$ cat src/rtl/noise_pkg.sv
// Shared constants for the noise channel: frame-step selection, shift divisor table
// and the shift-period helper used when the shift timer reloads.
package noise_pkg;

    localparam int FRAME_DIV_DEFAULT = 8192;
    localparam int SHIFT_W           = 20;

    // Slot [r] holds the base divisor for divisor code r.
    localparam logic [7:0][6:0] DIV_TABLE = {7'd112, 7'd96, 7'd80, 7'd64,
                                             7'd48,  7'd32, 7'd16, 7'd8};

    // Bit n set means frame step n clocks the length counter.
    localparam logic [7:0] LEN_STEP_MASK  = 8'b0101_0101;
    localparam logic [2:0] ENV_STEP       = 3'd7;
    localparam logic [3:0] SHIFT_MUTE_MIN = 4'd14;

    // Larger shifts overflow the 20-bit timer; those settings are muted anyway.
    function automatic logic [SHIFT_W-1:0] shift_period(input logic [7:0] poly);
        logic [SHIFT_W-1:0] base;
        base = {{(SHIFT_W-7){1'b0}}, DIV_TABLE[poly[2:0]]};
        return base << poly[7:4];
    endfunction

endpackage

$ cat src/rtl/vol_envelope.sv
// Volume envelope: direction and period are captured at load, the volume steps once
// per expiry of the envelope timer and stops for good at 0 or 15 until the next load.
module vol_envelope
    import noise_pkg::*;
(
    input  logic       I_SHIFT_CLOCK,
    input  logic       I_RESET,
    input  logic       load,
    input  logic       env_clk,
    input  logic [7:0] I_ENV_REG,
    output logic [3:0] volume
);

    logic [3:0] vol_reg,    vol_next;
    logic [2:0] timer_reg,  timer_next;
    logic [2:0] period_reg, period_next;
    logic       dir_reg,    dir_next;
    logic       active_reg, active_next;

    always_comb begin
        vol_next    = vol_reg;
        timer_next  = timer_reg;
        period_next = period_reg;
        dir_next    = dir_reg;
        active_next = active_reg;
        if (load) begin
            vol_next    = I_ENV_REG[7:4];
            dir_next    = I_ENV_REG[3];
            period_next = I_ENV_REG[2:0];
            timer_next  = I_ENV_REG[2:0];
            active_next = |I_ENV_REG[2:0];
        end else if (env_clk && active_reg) begin
            if (timer_reg <= 3'd1) begin
                timer_next = period_reg;
                if (dir_reg && vol_reg != 4'hF) begin
                    vol_next = vol_reg + 4'd1;
                end else if (!dir_reg && vol_reg != 4'h0) begin
                    vol_next = vol_reg - 4'd1;
                end else begin
                    active_next = 1'b0;
                end
            end else begin
                timer_next = timer_reg - 3'd1;
            end
        end
    end

    always_ff @(posedge I_SHIFT_CLOCK) begin
        if (I_RESET) begin
            vol_reg    <= '0;
            timer_reg  <= '0;
            period_reg <= '0;
            dir_reg    <= 1'b0;
            active_reg <= 1'b0;
        end else begin
            vol_reg    <= vol_next;
            timer_reg  <= timer_next;
            period_reg <= period_next;
            dir_reg    <= dir_next;
            active_reg <= active_next;
        end
    end

    assign volume = vol_reg;

endmodule

$ cat src/rtl/noise_channel_sequencer.sv
// Noise channel control: frame sequencer, shift-rate timer, length counter and
// channel enable; the volume envelope lives in vol_envelope.
module noise_channel_sequencer
    import noise_pkg::*;
#(
    parameter int FRAME_DIV = FRAME_DIV_DEFAULT
) (
    input  logic       I_SHIFT_CLOCK,
    input  logic       I_RESET,
    input  logic [7:0] I_ENV_REG,
    input  logic [7:0] I_POLY_REG,
    input  logic [5:0] I_LENGTH_LOAD,
    input  logic       I_LENGTH_WR,
    input  logic       I_LENGTH_EN,
    input  logic       I_TRIGGER,
    output logic       O_SHIFT_TICK,
    output logic       O_LFSR_RESET,
    output logic       O_BIT_WIDTH,
    output logic [3:0] O_VOLUME,
    output logic       O_WAVEFORM_EN
);

    localparam int DIV_W = (FRAME_DIV > 1) ? $clog2(FRAME_DIV) : 1;

    logic [DIV_W-1:0]   div_cnt_reg, div_cnt_next;
    logic [2:0]         step_reg,    step_next;
    logic [SHIFT_W-1:0] shift_cnt_reg, shift_cnt_next;
    logic [6:0]         len_reg,     len_next;
    logic               wave_reg,    wave_next;
    logic               tick_reg,    tick_next;
    logic               lfsr_reg;
    logic               width_reg;

    logic               frame_pulse;
    logic               len_clk;
    logic               env_clk;
    logic               dac_on;
    logic               shift_fire;
    logic [SHIFT_W-1:0] reload_period;

    // The clock a pulse produces is chosen by the step value before it advances.
    assign frame_pulse   = (div_cnt_reg == DIV_W'(FRAME_DIV - 1));
    assign len_clk       = frame_pulse && LEN_STEP_MASK[step_reg];
    assign env_clk       = frame_pulse && (step_reg == ENV_STEP);
    assign dac_on        = |I_ENV_REG[7:3];
    assign reload_period = shift_period(I_POLY_REG);

    always_comb begin
        div_cnt_next = frame_pulse ? '0 : div_cnt_reg + DIV_W'(1);
        step_next    = frame_pulse ? step_reg + 3'd1 : step_reg;
    end

    always_comb begin
        shift_cnt_next = shift_cnt_reg;
        len_next       = len_reg;
        wave_next      = wave_reg;
        shift_fire     = 1'b0;
        if (I_TRIGGER) begin
            wave_next      = dac_on;
            shift_cnt_next = reload_period;
            if (len_reg == 7'd0) begin
                len_next = 7'd64;
            end
        end else begin
            if (shift_cnt_reg <= SHIFT_W'(1)) begin
                shift_fire     = 1'b1;
                shift_cnt_next = reload_period;
            end else begin
                shift_cnt_next = shift_cnt_reg - SHIFT_W'(1);
            end
            if (len_clk && I_LENGTH_EN && len_reg != 7'd0 && !I_LENGTH_WR) begin
                len_next = len_reg - 7'd1;
                if (len_reg == 7'd1) begin
                    wave_next = 1'b0;
                end
            end
        end
        if (I_LENGTH_WR) begin
            len_next = 7'd64 - {1'b0, I_LENGTH_LOAD};
        end
        if (!dac_on) begin
            wave_next = 1'b0;
        end
        tick_next = shift_fire && (I_POLY_REG[7:4] < SHIFT_MUTE_MIN) && wave_next;
    end

    always_ff @(posedge I_SHIFT_CLOCK) begin
        if (I_RESET) begin
            div_cnt_reg   <= '0;
            step_reg      <= '0;
            shift_cnt_reg <= '0;
            len_reg       <= '0;
            wave_reg      <= 1'b0;
            tick_reg      <= 1'b0;
            lfsr_reg      <= 1'b0;
            width_reg     <= 1'b0;
        end else begin
            div_cnt_reg   <= div_cnt_next;
            step_reg      <= step_next;
            shift_cnt_reg <= shift_cnt_next;
            len_reg       <= len_next;
            wave_reg      <= wave_next;
            tick_reg      <= tick_next;
            lfsr_reg      <= I_TRIGGER;
            width_reg     <= I_POLY_REG[3];
        end
    end

    vol_envelope u_envelope (
        .I_SHIFT_CLOCK (I_SHIFT_CLOCK),
        .I_RESET       (I_RESET),
        .load          (I_TRIGGER),
        .env_clk       (env_clk),
        .I_ENV_REG     (I_ENV_REG),
        .volume        (O_VOLUME)
    );

    assign O_SHIFT_TICK  = tick_reg;
    assign O_LFSR_RESET  = lfsr_reg;
    assign O_BIT_WIDTH   = width_reg;
    assign O_WAVEFORM_EN = wave_reg;

endmodule

$ cat config.mk
export PLATFORM = ihp-sg13g2
export DESIGN_NAME = noise_channel_sequencer
export DESIGN_NICKNAME = d
export VERILOG_FILES = /design/src/rtl/noise_pkg.sv /design/src/rtl/vol_envelope.sv /design/src/rtl/noise_channel_sequencer.sv
export SDC_FILE = /design/constraint.sdc
export NUM_CORES = 1
export LEC_CHECK = 0
export BUFFER_PORTS_ARGS = -buffer_cell sg13g2_buf_2
export CORE_ASPECT_RATIO = 0.6
export CORE_MARGIN = 24
export CORE_UTILIZATION = 61
export CTS_BUF_LIST = sg13g2_buf_8
export DETAILED_ROUTE_END_ITERATION = 10
export HOLD_SLACK_MARGIN = 0.15
export MAX_ROUTING_LAYER = Metal4
export PLACE_DENSITY = 0.9
export SYNTH_ARGS = -nofsm -noshare
export SYNTH_HDL_FRONTEND = slang
export SYNTH_SLANG_ARGS = --single-unit
$ cat constraint.sdc
create_clock -name I_SHIFT_CLOCK -period 1.5 [get_ports I_SHIFT_CLOCK]
set_input_delay 0.15 -clock I_SHIFT_CLOCK [delete_from_list [all_inputs] [get_ports I_SHIFT_CLOCK]]
set_output_delay 0.15 -clock I_SHIFT_CLOCK [all_outputs]
set_load 0.02 [all_outputs]
# Yosys cells after proc, flatten, opt, wreduce, memory -nomap -nowiden
# Memory sizes are Yosys's and may differ from the RTL's. A register that Yosys moved wholly into a read port is not among the register bits.
# Cells that the tools add are included.
# word_totals
register_bits,59
romBits,64
input_bits,27
output_inout_bits,8
word_cells,90
memories,2
# op_classes
add_sub_neg,8
magnitude_cmp,5
eq_ne,7
shifts,1
mux,29
reduce_logical,25
# mem_list
memory,words,word_bits,read_ports,rd_ports_with_merged_regs,wr,line_no,source
(no name shown),8,7,1,0,0,noise_pkg.sv:20,"base = {{(SHIFT_W-7){1'b0}}, DIV_TABLE[poly[2:0]]};"
(no name shown),8,1,1,1,0,noise_channel_sequencer.sv:43,assign len_clk = frame_pulse && LEN_STEP_MASK[step_reg];
# ops
operator,n
20-bit 2-to-1 mux,2
7-bit 2-to-1 mux,5
"20-bit by 1-bit <= comparator with 1-bit output, second input constant",1
4-bit 2-to-1 mux,5
7-bit by 4-bit left shift with 20-bit output,1
"20-bit by 1-bit subtractor with 20-bit output, second input constant",1
3-bit 2-to-1 mux,5
"13-bit by 1-bit adder with 13-bit output, second input constant",1
"13-bit == test, second input constant",1
1-bit 2-to-1 mux,12
1-bit logical AND,10
"3-bit by 4-bit < comparator with 1-bit output, second input constant",2
"7-bit by 1-bit == test with 1-bit output, second input constant",1
7-bit logical NOT,1
7-bit nonzero test,1
"7-bit by 1-bit subtractor with 7-bit output, second input constant",1
"7-bit by 6-bit subtractor with 7-bit output, first input constant",1
3-bit nonzero test,2
5-bit OR reduction,1
"4-bit by 1-bit adder with 4-bit output, second input constant",1
"4-bit < comparator, second input constant",1
"2-bit != test, second input constant",2
"4-bit != test, second input constant",1
4-bit AND reduction,1
other kinds (13),15

# Logic depth before layout (Yosys ltp)
# Gate-level depths: netlist of the first run.
# logic_depth
ltp_word,10
mapped_depth,9
ltp_nobuf,5

# By module
# From an unflattened synthesis of the first run, not the netlist that was laid out.
# unflattened
cells_unflattened,431
hier_area_um2,6647.7
# by_module_without_submodules
mod,n_inst,cells_per_inst,area_per_inst_um2,seq_area_each_um2
noise_channel_sequencer,1,342,5332.3,2351.5
vol_envelope,1,89,1315.4,587.9

# Worst setup path before layout of the first run
# Ideal clock, no wire load.
# synth_path
path_kind,reg-to-reg
startpoint,register div_cnt_reg[0]
endpoint,register len_reg[6]
setup_ns,0.138
t_arrival_ns,1.172
required_time_ns,1.362
path_slack_ns,0.190
stages_incl_launch_ff,10
n_path_buf,4
synth_period_minus_slack_ns,1.310
path_cell_list,dfrbpq_1 buf_8 and4_1 buf_1 and4_1 buf_1 and4_1 buf_2 o21ai_1 a221oi_1
# synth_between
elab_chain_cells,7
# synth_lines
item,line_no,source
"start, declared",noise_channel_sequencer.sv:25,"logic [DIV_W-1:0] div_cnt_reg, div_cnt_next;"
"start signal, assigned",noise_channel_sequencer.sv:98,div_cnt_reg <= div_cnt_next;
13-bit == test,noise_channel_sequencer.sv:42,assign frame_pulse = (div_cnt_reg == DIV_W'(FRAME_DIV - 1));
1-bit logical AND,noise_channel_sequencer.sv:43,
1-bit logical AND (3 in a row),noise_channel_sequencer.sv:71,if (len_clk && I_LENGTH_EN && len_reg != 7'd0 && !I_LENGTH_WR) begin
3-bit nonzero test (no line),--,
2-bit AND reduction (no line),--,
"end signal, assigned",noise_channel_sequencer.sv:101,len_reg <= len_next;
"end, declared",noise_channel_sequencer.sv:28,"logic [6:0] len_reg, len_next;"
# No other way between the ends.
# A chain may end at the register's enable or synchronous reset.

# Final worst setup path of the first run
# layout_path
startpoint,register shift_cnt_reg[6]
endpoint,register shift_cnt_reg[5]
# layout_between
elab_chain_cells,3
# layout_lines
item,line_no,source
"start, declared",noise_channel_sequencer.sv:27,"logic [SHIFT_W-1:0] shift_cnt_reg, shift_cnt_next;"
"start signal, assigned",noise_channel_sequencer.sv:100,shift_cnt_reg <= shift_cnt_next;
20-bit by 1-bit <= comparator with 1-bit output,noise_channel_sequencer.sv:65,if (shift_cnt_reg <= SHIFT_W'(1)) begin
20-bit 2-to-1 mux,noise_channel_sequencer.sv:65,
20-bit 2-to-1 mux,noise_channel_sequencer.sv:58,if (I_TRIGGER) begin
# No other way between the ends.

==> summary.txt, run 1 <==
Critical path
  – Slowest Stage Delay on Critical Path: ~0.27 ns
  – CP delay by family, top: simple AND/OR/NAND/NOR gates
  – CP cell instances: or4_1 -> nor3_2 -> a21o_1 -> buf_1 -> nand3_1 -> a21oi_1
  – Critical path buffers and inverters: 1
  – CP Capture Type: flip-flop
  – Critical path arrival: ~1.5 ns
  – Startpoint types: flip-flop
  – Critical path class: reg2reg
  – Slowest stage cell, crit path: or4_1
  – Required @ worst endpoint: 1.59 ns
  – Max FO, Critical Path: 8

STA
  – Post-route setup slack: around 0.064 ns
  – Final min period: about 1.4 ns
  – Final Max Slew Viols: 0
  – Max-fanout violation count: 1
  – RSZ-0062 raised after global routing: true
  – Slew @ Worst Pin: 0.345 ns
  – Min Hold Slack: roughly 0.17 ns
  – Final clock period utilization by the worst path: 0.958
  – Max Freq: roughly 700 MHz
  – Final setup fails: 0
  – TNS Setup: 0 ns
  – Final Hold Vio Count: 0
  – Clock Skew: 0.0160 ns
  – Relative max-transition margin: 0.863

Layout
  – Number of diodes: 0
  – Nets: 600
  – Finished Layout Cells: 575
  – Share of layout cells above drive strength 1: 0.113
  – Register area: 2940 um^2
  – Largest register FFs: 20
  – Syn-to-layout area delta: 19.4%
  – FILL cells: 470
  – Multi-input logic area: 3470 um^2

Synthesis
  – Sequential fraction of the synthesis area: 0.431
  – Number of unique standard cell types used by synthesis: 33
  – Synthesized area per cell: around 15 um^2
  – Post-synthesis sequential element count: 60
  – Synth Instances: ~450
  – Synth warnings: 1
  – Top FF cell, synth: dfrbpq_1
  – Post-Synthesis Cell Area: 6810 um^2

Pwr
  – Max rail drop VDD: around 9.7 mV
  – P per Cell Area: roughly 530 nW/um^2
  – Overall Power: 4330 uW
  – P_leak: 0.216 uW

Floorplanning
  – # Taps: 0
  – Starting Density: 0.630
  – Io pins: 35
  – Full die area: 24000 um^2
  – Die height: between 100 and 150 um
  – FP Rows: 21
  – Die width: 184 um
  – Core ar.: between 10000 and 15000 um^2

Clock tree
  – Clock-pin slew of the registers on the worst-case setup and hold paths: roughly 0.03 ns
  – Later-pin clock latency in the skew report: ~0.23 ns
  – H-tree depth: 4
  – TritonCTS clock tree: done
  – CTS sink cnt: 60
  – Clock root cell: buf_8
  – CTS Buf Count: 17
  – Clock Path Buffers: 2

Status
  – Status: complete, but fails checks
  – Failing checks: fanout limit

Global route
  – GR Util All Layers: 0.112
  – Via count of the first global-routing pass: around 3600
  – Initial antenna violation count: 0
  – Largest net degree at the start of global routing: 17
  – Grt ovf: 0
  – First-pass GRT wire length: 22.8 mm

Placed design
  – DP Wirelength: just over 10 mm
  – Pre-CTS WS: 0.00226 ns
  – Cells after DPL: about 540
  – Gpl congestion: approximately 0.65
  – # port buffers: 34

Route
  – Vias: approximately 3600
  – Per-cell routed wire length: between 20 and 25 um
  – Drt total wl: 14.0 mm
  – Antenna viol nets, final: 0
  – DR pass1 iterations: 5
  – Remaining DRCs: 0
  – Vias/cell: 6.17
  – First-iteration detailed-routing DRC count: 298

Min path
  – HP Class: in2reg

Job
  – Max capacitance violation total: 0
==> power by group <==
| part | internal [uW] | total [uW] | switching [uW] |
|---|---|---|---|
| clock | 829 | 1290 | 460 |
| combinational | 272 | 664 | 392 |
| sequential | 2310 | 2370 | 69.3 |
| total | 3410 | 4330 | 921 |
==> path summary, 6_finish.rpt <==
| path | from | end | slack (ns) | cells after the start |
|---|---|---|---|---|
| setup / recovery | shift_cnt_reg[6] | shift_cnt_reg[5] | 0.06 | 6 |
| hold / removal | I_TRIGGER | u_envelope.period_reg[1] | 0.17 | 3 |
| setup reg to reg | shift_cnt_reg[6] | shift_cnt_reg[5] | 0.06 | 6 |
| hold reg to reg | shift_cnt_reg[0] | shift_cnt_reg[0] | 0.28 | 1 |
==> worst reg2reg max path: stages, from the launching register on <==
cell and delay (ns):
dfrbpq_1 0.20, or4_1 0.27, nor3_2 0.23, a21o_1 0.27, buf_1 0.16, nand3_1 0.10
a21oi_1 0.08
==> synthesized netlist by cell type, types with 17 or more instances <==
| master | instances | area share |
|---|---|---|
| buf_1 | 28 | 0.030 |
| nor3_1 | 29 | 0.039 |
| nor2b_1 | 17 | 0.023 |
| inv_1 | 17 | 0.014 |
| nand3_1 | 21 | 0.028 |
| xnor2_1 | 17 | 0.036 |
| a21oi_1 | 31 | 0.041 |
| o21ai_1 | 31 | 0.041 |
| nor2_1 | 39 | 0.042 |
| nand2_1 | 24 | 0.026 |
| dfrbpq_1 | 60 | 0.43 |
==> placed cells by master, fill, tap and decap left out <==
cell type	synthesis	final
a21o_1	8	8
a21oi_1	31	31
a21oi_2	2	2
a221oi_1	11	11
a22oi_1	6	6
and2_1	9	9
and3_1	2	2
and4_1	4	3
and4_2	0	1
buf_1	28	38
buf_2	7	36
buf_4	1	1
buf_8	2	17
dfrbpq_1	60	60
dlygate4sd3_1	0	10
inv_1	17	21
mux2_1	11	11
nand2_1	24	24
nand2b_1	10	10
nand3_1	21	21
nand3b_1	3	3
nand4_1	10	10
nor2_1	39	38
nor2_2	0	1
nor2b_1	17	17
nor3_1	29	27
nor3_2	2	4
nor4_1	10	10
nor4_2	3	3
o21ai_1	31	31
or2_1	9	9
or3_1	4	4
or4_1	8	8
tiehi	1	60
xnor2_1	17	17
xor2_1	11	11
==> area by class of cell <==
type | count | area share
Multi-Input combinational cell | 332 | 0.426
Timing Repair Buffer | 85 | 0.0959
Tie cell | 60 | 0.0535
Clock inverter | 4 | 0.00268
Inverter | 17 | 0.0114
Sequential cell | 60 | 0.361
Clock buffer | 17 | 0.0493
==> stage by stage <==
step	instance area, um^2	util
5_1_grt	8140	0.752
4_1_cts	8070	0.746
3_5_place_dp	7460	0.689
3_3_place_gp	7460	0.689
2_1_floorplan	7240	-
6_report	8140	0.752
==> logic make-up after synthesis <==
logic type,synth area share
flip-flops,0.431
AO/OA/AOI/OAI,0.135
AND/OR/NAND/NOR,0.282
other,0.00106
XOR/XNOR,0.0596
multiplexers,0.0293
buffers and inverters,0.0618
==> layer usage <==
layer	vias to the layer above	wire (um)	track usage
Metal4	0	735	0.000918
Metal3	153	6510	0.138
Metal1	1807	-	-
Metal5	-	0	-
Metal2	1590	6770	0.191
==> repair_timing <==
item,in CTS,in global routing
hold endpoints to repair,12,0
cloned,0,0
endpoints found under the setup margin,4,18
gates resized for setup,0,5
pin swaps,1,6
setup buffers,4,5
hold buffers,10,0
No activity file was read; power rests on OpenSTA's default activity.
==> run 2: changes to the inputs <==
--- a/config.mk
+++ b/config.mk
@@ -6,14 +6,15 @@
 export NUM_CORES = 1
 export LEC_CHECK = 0
 export BUFFER_PORTS_ARGS = -buffer_cell sg13g2_buf_2
+export CAP_MARGIN = 20
 export CORE_ASPECT_RATIO = 0.6
 export CORE_MARGIN = 24
-export CORE_UTILIZATION = 61
-export CTS_BUF_LIST = sg13g2_buf_8
+export CORE_UTILIZATION = 60
 export DETAILED_ROUTE_END_ITERATION = 10
+export GPL_TIMING_DRIVEN = 0
 export HOLD_SLACK_MARGIN = 0.15
 export MAX_ROUTING_LAYER = Metal4
-export PLACE_DENSITY = 0.9
+export PLACE_DENSITY = 0.89
 export SYNTH_ARGS = -nofsm -noshare
 export SYNTH_HDL_FRONTEND = slang
 export SYNTH_SLANG_ARGS = --single-unit
==> summary.txt, run 2 (same netlist as run 1, synthesis figures left out) <==
Pwr
  – P_leak: 0.203 uW (-6.2%)
  – P per Cell Area: 522 nW/um^2 (-1.8%)
  – Clock share of power: 0.286 (-0.012)
  – Net Sw Power: 977 uW (+6.0%)
  – Combinational share of power: 0.184 (+0.031)
  – Sequential Power Share: 0.530 (-0.019)
  – Max rail drop VDD: 6.73 mV (-31%)
  – Switching part of the total: 0.219 (+0.00644)
  – Internal power: 3480 uW (+2.1%)

Floorplanning
  – Die width: 186 um (+0.61%)
  – Die height: 131 um (+0.52%)
  – # Taps: 0 (unchanged)
  – FP Rows: 21 (unchanged)
  – Full die area: 24200 um^2 (+1.1%)
  – Core ar.: 10900 um^2 (+0.70%)
  – Io pins: 35 (unchanged)
  – Starting Density: 0.625 (-0.00440)

Placed design
  – Cells after DPL: 561 (+4.9%)
  – DP Wirelength: 10.7 mm (+3.6%)
  – Gpl congestion: 0.605 (-7.3%)
  – # port buffers: 32 (-5.9%)

Clock tree
  – H-tree depth: 4 (unchanged)
  – TritonCTS clock tree: done
  – Clock root cell: buf_4
  – CTS sink cnt: 60 (unchanged)
  – Later-pin clock latency in the skew report: 0.33 ns (+0.10 ns)
  – Clock-pin slew of the registers on the worst-case setup and hold paths: 0.03 ns (about the same)
  – Clock Path Buffers: 2 (unchanged)
  – CTS Buf Count: 17 (unchanged)

Route
  – Routed Metal2 length: 7.11 mm (+5.0%)
  – Drt total wl: 15.3 mm (+9.4%)
  – Vias/cell: 6.28 (+1.7%)
  – Vias: 3819 (+7.6%)
  – DR pass1 iterations: 5 (unchanged)
  – Remaining DRCs: 0 (unchanged)
  – Metal4 wire length: 1.37 mm (+87%)
  – Antenna viol nets, final: 0 (unchanged)
  – Metal3 wire length: 6.86 mm (+5.3%)
  – Per-cell routed wire length: 25.2 um (+3.5%)
  – First-iteration detailed-routing DRC count: 318 (+6.7%)

STA
  – Max Freq: 688 MHz (-1.2%)
  – Final clock period utilization by the worst path: 0.969 (+0.0114)
  – Relative max-transition margin: 0.868 (+0.00578)
  – Final min period: 1.45 ns (+0.0171 ns)
  – Final Hold Vio Count: 0 (unchanged)
  – TNS Setup: 0 ns (unchanged)
  – Final Max Slew Viols: 0 (unchanged)
  – Final setup fails: 0 (unchanged)
  – Clock Skew: 0.00310 ns (-0.0129 ns)
  – Min Hold Slack: 0.170 ns (+0.00101 ns)
  – Max-fanout violation count: 1 (unchanged)
  – Slew @ Worst Pin: 0.330 ns (-0.0145 ns)

Layout
  – Nets: 633 (+5.5%)
  – Share of layout cells above drive strength 1: 0.138 (+0.0251)
  – Syn-to-layout area delta: 25.1%
  – Finished Layout Cells: 608 (+5.7%)
  – Largest register FFs: 20 (unchanged)
  – Commonest non-fill, non-tap cell in the layout: tiehi
  – Most frequent cells in the layout: 60 x tiehi, 56 x dfrbpq_1, 53 x buf_1
  – Fin util: 0.782 (+0.0304)
  – FILL cells: 463 (-1.5%)
  – Number of diodes: 0 (unchanged)

Global route
  – Via count of the first global-routing pass: 3728 (+2.3%)
  – First-pass GRT wire length: 23.1 mm (+1.2%)
  – Grt ovf: 0 (unchanged)
  – GR Util All Layers: 0.113 (+0.000993)
  – Largest net degree at the start of global routing: 17 (unchanged)
  – Initial antenna violation count: 0 (unchanged)

Critical path
  – Critical path arrival: 1.64 ns (+0.11 ns)
  – Slowest Stage Delay on Critical Path: 0.23 ns (-0.04 ns)
  – CP Capture Type: flip-flop
  – CP cell instances: or4_1 -> buf_8 -> or4_1 -> buf_1 -> nor4_1 -> xnor2_1 -> o21ai_1
  – Startpoint types: flip-flop
  – Slowest stage cell, crit path: nor4_1
  – Most used cell, CP: or4_1
  – Critical path buffers and inverters: 2 (+1)
  – CP delay by family, top: simple AND/OR/NAND/NOR gates
  – Critical path class: reg2reg
  – Required @ worst endpoint: 1.68 ns (+0.09 ns)
  – Max FO, Critical Path: 8 (unchanged)

Job
  – Max capacitance violation total: 0 (unchanged)

Status
  – Failing checks: fanout limit
  – Status: complete, but fails checks

Min path
  – HP Class: in2reg
-- run 2: cell types whose count changed in the layout (fill, tap and decap cells not counted), moves of 3 or more --
cell | before | now
buf_1 | 38 | 53
buf_2 | 36 | 43
buf_8 | 17 | 21
dfrbpq_1 | 60 | 56
dfrbpq_2 | 0 | 4
dlygate4sd3_1 | 10 | 14
buf_4 | 1 | 4
-- run 2: final timing paths --
check                           slack [ns]                 to  cells past startpoint              from
worst max-delay path                  0.05  shift_cnt_reg[16]                      7  shift_cnt_reg[5]
worst min-delay path                  0.17       O_LFSR_RESET                      3         I_TRIGGER
worst max register to register        0.05  shift_cnt_reg[16]                      7  shift_cnt_reg[5]
worst min register to register        0.27   shift_cnt_reg[0]                      1  shift_cnt_reg[0]
-- run 2: per-stage QoR --
| stage | worst slack, ns | power (uW) | area (um^2) |
|---|---|---|---|
| 2_1_floorplan | 0.190 | 2850 | 7240 |
| 6_report | 0.0464 | 4450 | 8530 |
| 4_1_cts | 0.00176 | 4350 | 8380 |
| 3_3_place_gp | 0.0488 | 2990 | 7530 |
| 5_1_grt | -0.0339 | 4620 | 8530 |
| 3_5_place_dp | -0.149 | 3040 | 7690 |
-- run 2: worst reg2reg max path, stage by stage (launching register included) --
cell      delay (ns)
dfrbpq_2        0.19
or4_1           0.22
buf_8           0.10
or4_1           0.21
buf_1           0.14
nor4_1          0.23
xnor2_1         0.11
o21ai_1         0.12
-- run 2: cell type report --
cell class                      count  area [um^2]  share of cell area
Multi-Input combinational cell    332         3470               0.407
Tie cell                           60          435              0.0511
Buffer                             35          336              0.0394
Timing Repair Buffer               83          829              0.0973
Clock buffer                       17          392              0.0460
Inverter                           17         92.5              0.0109
Clock inverter                      4         21.8             0.00255
Sequential cell                    60         2950               0.346
-- run 2: timing repair --
| action | 4_1_cts | 5_1_grt |
|---|---|---|
| pin swaps | 4 | 13 |
| setup buffers | 5 | 10 |
| endpoints found under the hold margin | 20 | 0 |
| hold buffers | 14 | 0 |
| endpoints found under the setup margin | 15 | 37 |
| gates resized for setup | 1 | 20 |
-- run 2: routing by layer --
metal | global-route usage | share of wire | vias to the layer above
Metal1 | - | - | 1881
Metal5 | - | 0 | -
Metal2 | 0.196 | 0.46 | 1714
Metal3 | 0.135 | 0.45 | 224
Metal4 | 0.00363 | 0.089 | 0
-- run 2: power by group through the flow --
stage	clock, uW	sequential [uW]	combinational [uW]
finish	1280	2360	819
detailed placement	0	2370	663
global placement	0	2370	621
CTS	1290	2350	711
global route	1370	2370	884
floorplan	0	2360	486
